--- config.mk ---
export PLATFORM = ihp-sg13g2
export DESIGN_NAME = powlib_sfifo_ex
export DESIGN_NICKNAME = d
export VERILOG_FILES = /design/src/rtl/powlib_sfifo_ex.sv
export SDC_FILE = /design/constraint.sdc
export NUM_CORES = 1
export LEC_CHECK = 0
export BUFFER_PORTS_ARGS = -buffer_cell sg13g2_buf_4
export CORE_ASPECT_RATIO = 1.5
export CORE_MARGIN = 20
export CORE_UTILIZATION = 35
export CTS_BUF_LIST = sg13g2_buf_4 sg13g2_buf_8
export DETAILED_ROUTE_END_ITERATION = 8
export PLACE_DENSITY_LB_ADDON = 0.1
export SYNTH_ARGS = -nofsm -noshare
export SYNTH_HDL_FRONTEND = slang
export SYNTH_SLANG_ARGS = --single-unit
--- constraint.sdc ---
create_clock -name clk -period 3.1 [get_ports clk]
set_input_delay 0.155 -clock clk [delete_from_list [all_inputs] [get_ports clk]]
set_output_delay 0.155 -clock clk [all_outputs]
set_load 0.02 [all_outputs]
--- src/rtl/powlib_sfifo_ex.sv ---
// rtl/powlib_sfifo_ex.sv - single-clock valid/ready FIFO with exact count, threshold flags, flush and optional output register
module powlib_sfifo_ex #(
  parameter int W    = 16,
  parameter int D    = 8,
  parameter int NFT  = 6,
  parameter int NET  = 1,
  parameter int ERO  = 0,
  parameter int EDBG = 0,
  parameter     ID   = "SFIFOEX"
) (
  input  logic                         clk,
  input  logic                         rst,
  input  logic                         clr,
  input  logic [W-1:0]                 wrdata,
  input  logic                         wrvld,
  output logic                         wrrdy,
  output logic                         wrnf,
  output logic [W-1:0]                 rddata,
  output logic                         rdvld,
  input  logic                         rdrdy,
  output logic                         rdne,
  output logic [$clog2(D+ERO+1)-1:0]   cnt
);

  localparam int C  = D + ERO;
  localparam int CW = $clog2(D + ERO + 1);
  localparam int PW = (D > 1) ? $clog2(D) : 1;
  localparam logic [CW-1:0] CMAX  = CW'(C);
  localparam logic [PW-1:0] PLAST = PW'(D - 1);

  if (D < 2 || NFT < 1 || NFT > C || NET < 0 || NET >= C) begin : g_bad_param
    $fatal(1, "%s: illegal parameters D=%0d NFT=%0d NET=%0d ERO=%0d", ID, D, NFT, NET, ERO);
  end

  logic [W-1:0]  mem_q [D];
  logic [PW-1:0] wptr_q, wptr_d, rptr_q, rptr_d;
  logic [CW-1:0] cnt_q, cnt_d;
  logic          wrnf_q, rdne_q;
  logic          wrinc, rdinc, arr_rd;
  logic [W-1:0]  arr_rdata;

  // Full/empty is derived from the occupancy count only, so D need not be a power of two.
  assign wrrdy     = (cnt_q != CMAX);
  assign wrinc     = wrvld & wrrdy;
  assign rdinc     = rdvld & rdrdy;
  assign arr_rdata = mem_q[rptr_q];

  always_comb begin
    wptr_d = wptr_q;
    rptr_d = rptr_q;
    cnt_d  = cnt_q;
    if (clr) begin
      wptr_d = '0;
      rptr_d = '0;
      cnt_d  = '0;
    end else begin
      if (wrinc)
        wptr_d = (wptr_q == PLAST) ? '0 : wptr_q + 1'b1;
      if (arr_rd)
        rptr_d = (rptr_q == PLAST) ? '0 : rptr_q + 1'b1;
      if (wrinc && !rdinc)
        cnt_d = cnt_q + 1'b1;
      else if (rdinc && !wrinc)
        cnt_d = cnt_q - 1'b1;
    end
  end

  // Flags are registered from the next count so they line up with cnt.
  always_ff @(posedge clk) begin
    if (rst) begin
      wptr_q <= '0;
      rptr_q <= '0;
      cnt_q  <= '0;
      wrnf_q <= (NFT == 0);
      rdne_q <= 1'b1;
    end else begin
      wptr_q <= wptr_d;
      rptr_q <= rptr_d;
      cnt_q  <= cnt_d;
      wrnf_q <= (cnt_d >= CW'(NFT));
      rdne_q <= (cnt_d <= CW'(NET));
    end
  end

  always_ff @(posedge clk) begin
    if (!rst && !clr && wrinc)
      mem_q[wptr_q] <= wrdata;
  end

  if (ERO != 0) begin : g_oreg
    logic         ovld_q, ovld_d, load;
    logic [W-1:0] odata_q;

    // Refill whenever the output slot is empty or leaving and the array holds something.
    always_comb begin
      load   = (cnt_q != CW'(ovld_q)) && (!ovld_q || rdrdy) && !clr;
      ovld_d = ovld_q;
      if (clr)
        ovld_d = 1'b0;
      else if (load)
        ovld_d = 1'b1;
      else if (rdrdy)
        ovld_d = 1'b0;
    end

    always_ff @(posedge clk) begin
      if (rst) begin
        ovld_q  <= 1'b0;
        odata_q <= '0;
      end else begin
        ovld_q <= ovld_d;
        if (load)
          odata_q <= arr_rdata;
      end
    end

    assign arr_rd = load;
    assign rdvld  = ovld_q;
    assign rddata = odata_q;
  end else begin : g_comb
    assign arr_rd = rdinc;
    assign rdvld  = (cnt_q != '0);
    assign rddata = arr_rdata;
  end

`ifndef SYNTHESIS
  if (EDBG != 0) begin : g_dbg
    always_ff @(posedge clk) begin
      if (!rst && clr)
        $display("%s: flush", ID);
      else if (!rst) begin
        if (wrinc) $display("%s: write %0h cnt=%0d", ID, wrdata, cnt_q);
        if (rdinc) $display("%s: read %0h cnt=%0d", ID, rddata, cnt_q);
      end
    end
  end
`endif

  assign cnt  = cnt_q;
  assign wrnf = wrnf_q;
  assign rdne = rdne_q;

endmodule

# Word level (Yosys, flattened, before mapping)
# Memories as Yosys holds them, arrays and structs flattened. A register that Yosys moved wholly into a read port is not among the register bits.
# Cells that the tools add are included.
# word_totals
register_bits	12
ram_bits	128
inputBits	21
out_inout_bits	24
elab_cells	36
n_memories	1
# op_classes
n_addsub	4
order_cmp	2
eq_ne	3
muxes	9
bitwise	2
reduce_logical	10
# memory_table
name	depth	width	rd	rd_ports_with_merged_regs	wr	line_no	source
mem_q	8	16	1	1	1	35	logic [W-1:0] mem_q [D];
# ops
op	count
$mux 3	4
$mux 4	3
$add 3x1->3 const B	2
$eq 3x3->1 const B	2
$add 4x1->4 const B	1
$ge 4x3->1 const B	1
$le 4x1->1 const B	1
$logic_and 1x1->1	4
$logic_not 1->1	4
$ne 4x4->1 const B	1
$reduce_bool 4->1	1
$sub 4x1->4 const B	1
$and 1x1->1	2
$mux 1	2
$reduce_or 2->1	1

# Logic depth before layout (Yosys ltp)
# depth
ltp_word	8
ltp_mapped	9
depth_no_buf	5

# Worst setup path after synthesis
# OpenSTA, ideal clock, no wires.
# synth_timing
kind	register -> register
start	register cnt_q[2] (netlist: cnt[2])
end	memory mem_q[5][10]
setup_time_ns	0.118
arrival_time_ns	1.171
required_time_ns	2.982
path_slack_ns	1.811
path_stages_with_launch	10
n_path_buf	4
period_less_slack_ns	1.289
path_cell_list	dfrbpq_1 -> buf_16 -> nor3_2 -> a21oi_2 -> and2_1 -> buf_4 -> nand4_1 -> buf_8 -> buf_16 -> mux2_1
# synth_via
elab_chain_cells	5
# synth_rtl
element	line_no	source
start: declaration	37	logic [CW-1:0] cnt_q, cnt_d;
start signal: assignment	79	cnt_q <= cnt_d;
$ne 4x4->1	43	assign wrrdy = (cnt_q != CMAX);
$and 1x1->1	44	assign wrinc = wrvld & wrrdy;
$logic_and 1x1->1	86	if (!rst && !clr && wrinc)
$mux 1	86	
$mux 1 (not written as such)	87	mem_q[wptr_q] <= wrdata;
end: declaration	35	
# No other way between the ends.

# Worst setup path after layout
# layout_timing
start	register cnt_q[2] (netlist: cnt[2])
end	memory mem_q[4][1]
# The elaborated chain is that of the path after synthesis.

==> metrics.txt <==
Num CTS Buffers 49; non-filler cells, final 673; DRT antenna net count 0; crit-path cells nor3_2 -> a21oi_2 -> nand2b_2 -> nor3_1 -> buf_4 -> mux2_1; Max stage delay on crit path 600 ps; DP Area 13500 um2; slew at the pin closest to its max-slew limit 737 ps; Worst-Skew Late Latency 300 ps; failing checks max-fanout violations; min cycle time layout 1830 ps; Synth cell types 36; max-fanout violation count 1; die height 270 um; first-pass GRT wire length 32.4 mm; Initial DRC Count 172; GR Overflow Total 0; Syn Area/Cell 27.7 um2; Max-Slew Margin vs Limit 70.6%; Final Cell Area 14700 um2; Die X 194 um; CP max-delay cell nor3_1; WP data required 3280 ps; Yosys warning count 1; fin crit share 59.1%; largest net degree at the start of global routing 17; area of the core 34700 um2; register area 7010 um2; Max Freq 0.546 GHz; # nets final 681; Post-CTS Resized 0; Final GP Congestion 0.484; Metal3 routed WL 8.85 mm; kind of end point of the critical path flop; Setup CP Type flop to flop; CP Launch Type flop; top cell type's share of synthesized area 56.6%; Arr. time, crit path 2020 ps; final hold vios 0; WL/cell 31.5 um; endpoints failing setup 0; type of the tightest min-delay check primary input to flop; most frequent cell after synthesis dfrbpq_1; root buffer cell buf_8; skew final 5.18 ps; Final Max Tran Viols 0; I/O pin cnt 45; Leakage 1.34 uW; vias in the first global route 4289; Setup WS pre-CTS 1250 ps; CP max FO 8; clock buffer depth 3; Max Cap Viol 0; ratio of cells with drive above 1 in the final layout 15.9%; WL Metal4 101 um; multi-input logic area 4550 um2; Area contributors post-synth dfrbpq_1 57%, mux2_1 20%, mux4_1 9.9%; Setup Fix Bufs, Post-CTS 0; wire length on Metal2 12.2 mm; synthesized instance count 446; Main synth FF type dfrbpq_1; initial antenna violation count 0; Placed Cells incl. Taps 609; RSZ-0062 raised after global routing no; mapped cell area 12400 um2; outcome complete, but fails checks; # rows 60; CTS Hold Bufs 0; register area share after synthesis 56.6%; final worst slack 1270 ps; # fillers 2044; port bufs 44; Via-to-Cell Ratio 5.59; pwr/cell area 322 nW/um2; Worst-path clk slew 30 ps; Initial Util 35.6%; post-synth top area cell dfrbpq_1; Post-Route WL 21.2 mm; Die ar. 52300 um2; Vias 3763; TritonCTS clock tree done; gr usage total 5.67%; #FFs+latches synth 143; Post-DP HPWL 15.3 mm; Pre-Repair DR Iteration Count 4; final setup TNS 0 ps; top cells by instance count after synthesis 143 x dfrbpq_1, 138 x mux2_1, 32 x mux4_1; # diodes 0; htree depth 5; # Taps 0; number of clock sinks 143; # DRC 0; Max IR drop VDD 8.37 mV; layout overhead on the synthesized area 19.0%
-- final cells by class --
| type | count | share of cell area [%] |
|---|---|---|
| Sequential cell | 143 | 47.6 |
| Inverter | 5 | 0.222 |
| Timing Repair Buffer | 74 | 5.86 |
| Clock inverter | 15 | 0.554 |
| Clock buffer | 49 | 7.85 |
| Multi-Input combinational cell | 244 | 30.9 |
| Tie cell | 143 | 7.05 |
-- worst max-delay path: cells and delay by family (launching register included) --
family	cells	cell delay [ps]
and+or+nand+nor	3	810
muxes	1	180
DFF	1	270
AOI/OAI and AO/OA	1	120
buffers and inverters	1	320
-- flip-flops by register name, summed over array words and instances (netlist names), named ones only --
name and flops:
cnt 4, rdne 1, mem_q 128, rptr_q 3, wptr_q 3, wrnf 1
-- cell families (layout without fill, tap and decap cells) --
group / Yosys count / after routing / share of synthesized area (%)
muxes: 176 / 176 / 31.1
other: 1 / 143 / 0.0586
xor gates and xnor gates: 5 / 5 / 0.586
DFF: 143 / 143 / 56.6
AOI/OAI and AO/OA: 11 / 11 / 1.06
and+or+nand+nor: 52 / 52 / 4.06
buffers and inverters: 58 / 143 / 6.58
-- where the power goes --
part	internal, uW	switching (uW)	total, uW
sequential	2630	36.0	2670
combinational	174	123	297
clock	1170	599	1770
total	3980	759	4740
-- worst paths after layout --
path / startpoint / cells after the start / slack [ps] / to
worst max-delay path: cnt[2] / 6 / 1270 / mem_q[4][1]
worst min-delay path: wrdata[9] / 2 / 70 / mem_q[4][9]
worst max register to register: cnt[2] / 6 / 1270 / mem_q[4][1]
worst min register to register: mem_q[4][9] / 1 / 310 / mem_q[4][9]
-- metrics by stage --
step / power, uW / hold WS [ps] / util (%)
after CTS: 4770 / 54.9 / 42.4
final: 4740 / 74.8 / 42.4
after floorplan: 2890 / 299 / -
after global placement: 2990 / 308 / 38.8
after global routing: 4890 / 43.4 / 42.4
after detailed placement: 2990 / 310 / 38.8
-- per-layer routing --
layer | vias to the layer above | global-route usage (%) | share of wire [%]
Metal5 | - | 0 | 0
Metal4 | 0 | 0 | 0.48
Metal3 | 23 | 8.65 | 42
Metal2 | 1685 | 14.6 | 58
Metal1 | 2055 | - | -
-- layout by cell type (no fill, tap or decap), drive strengths merged, types with 4 or more instances in the layout --
| master | netlist | layout |
|---|---|---|
| a21oi | 4 | 4 |
| buf | 53 | 123 |
| dfrbpq | 143 | 143 |
| inv | 5 | 20 |
| mux2 | 144 | 144 |
| mux4 | 32 | 32 |
| nand2 | 4 | 4 |
| nand2b | 4 | 4 |
| nand3 | 4 | 4 |
| nor2 | 13 | 13 |
| nor2b | 6 | 6 |
| nor3 | 7 | 7 |
| tiehi | 1 | 143 |
| xor2 | 4 | 4 |
(Power assumes the default switching activity.)
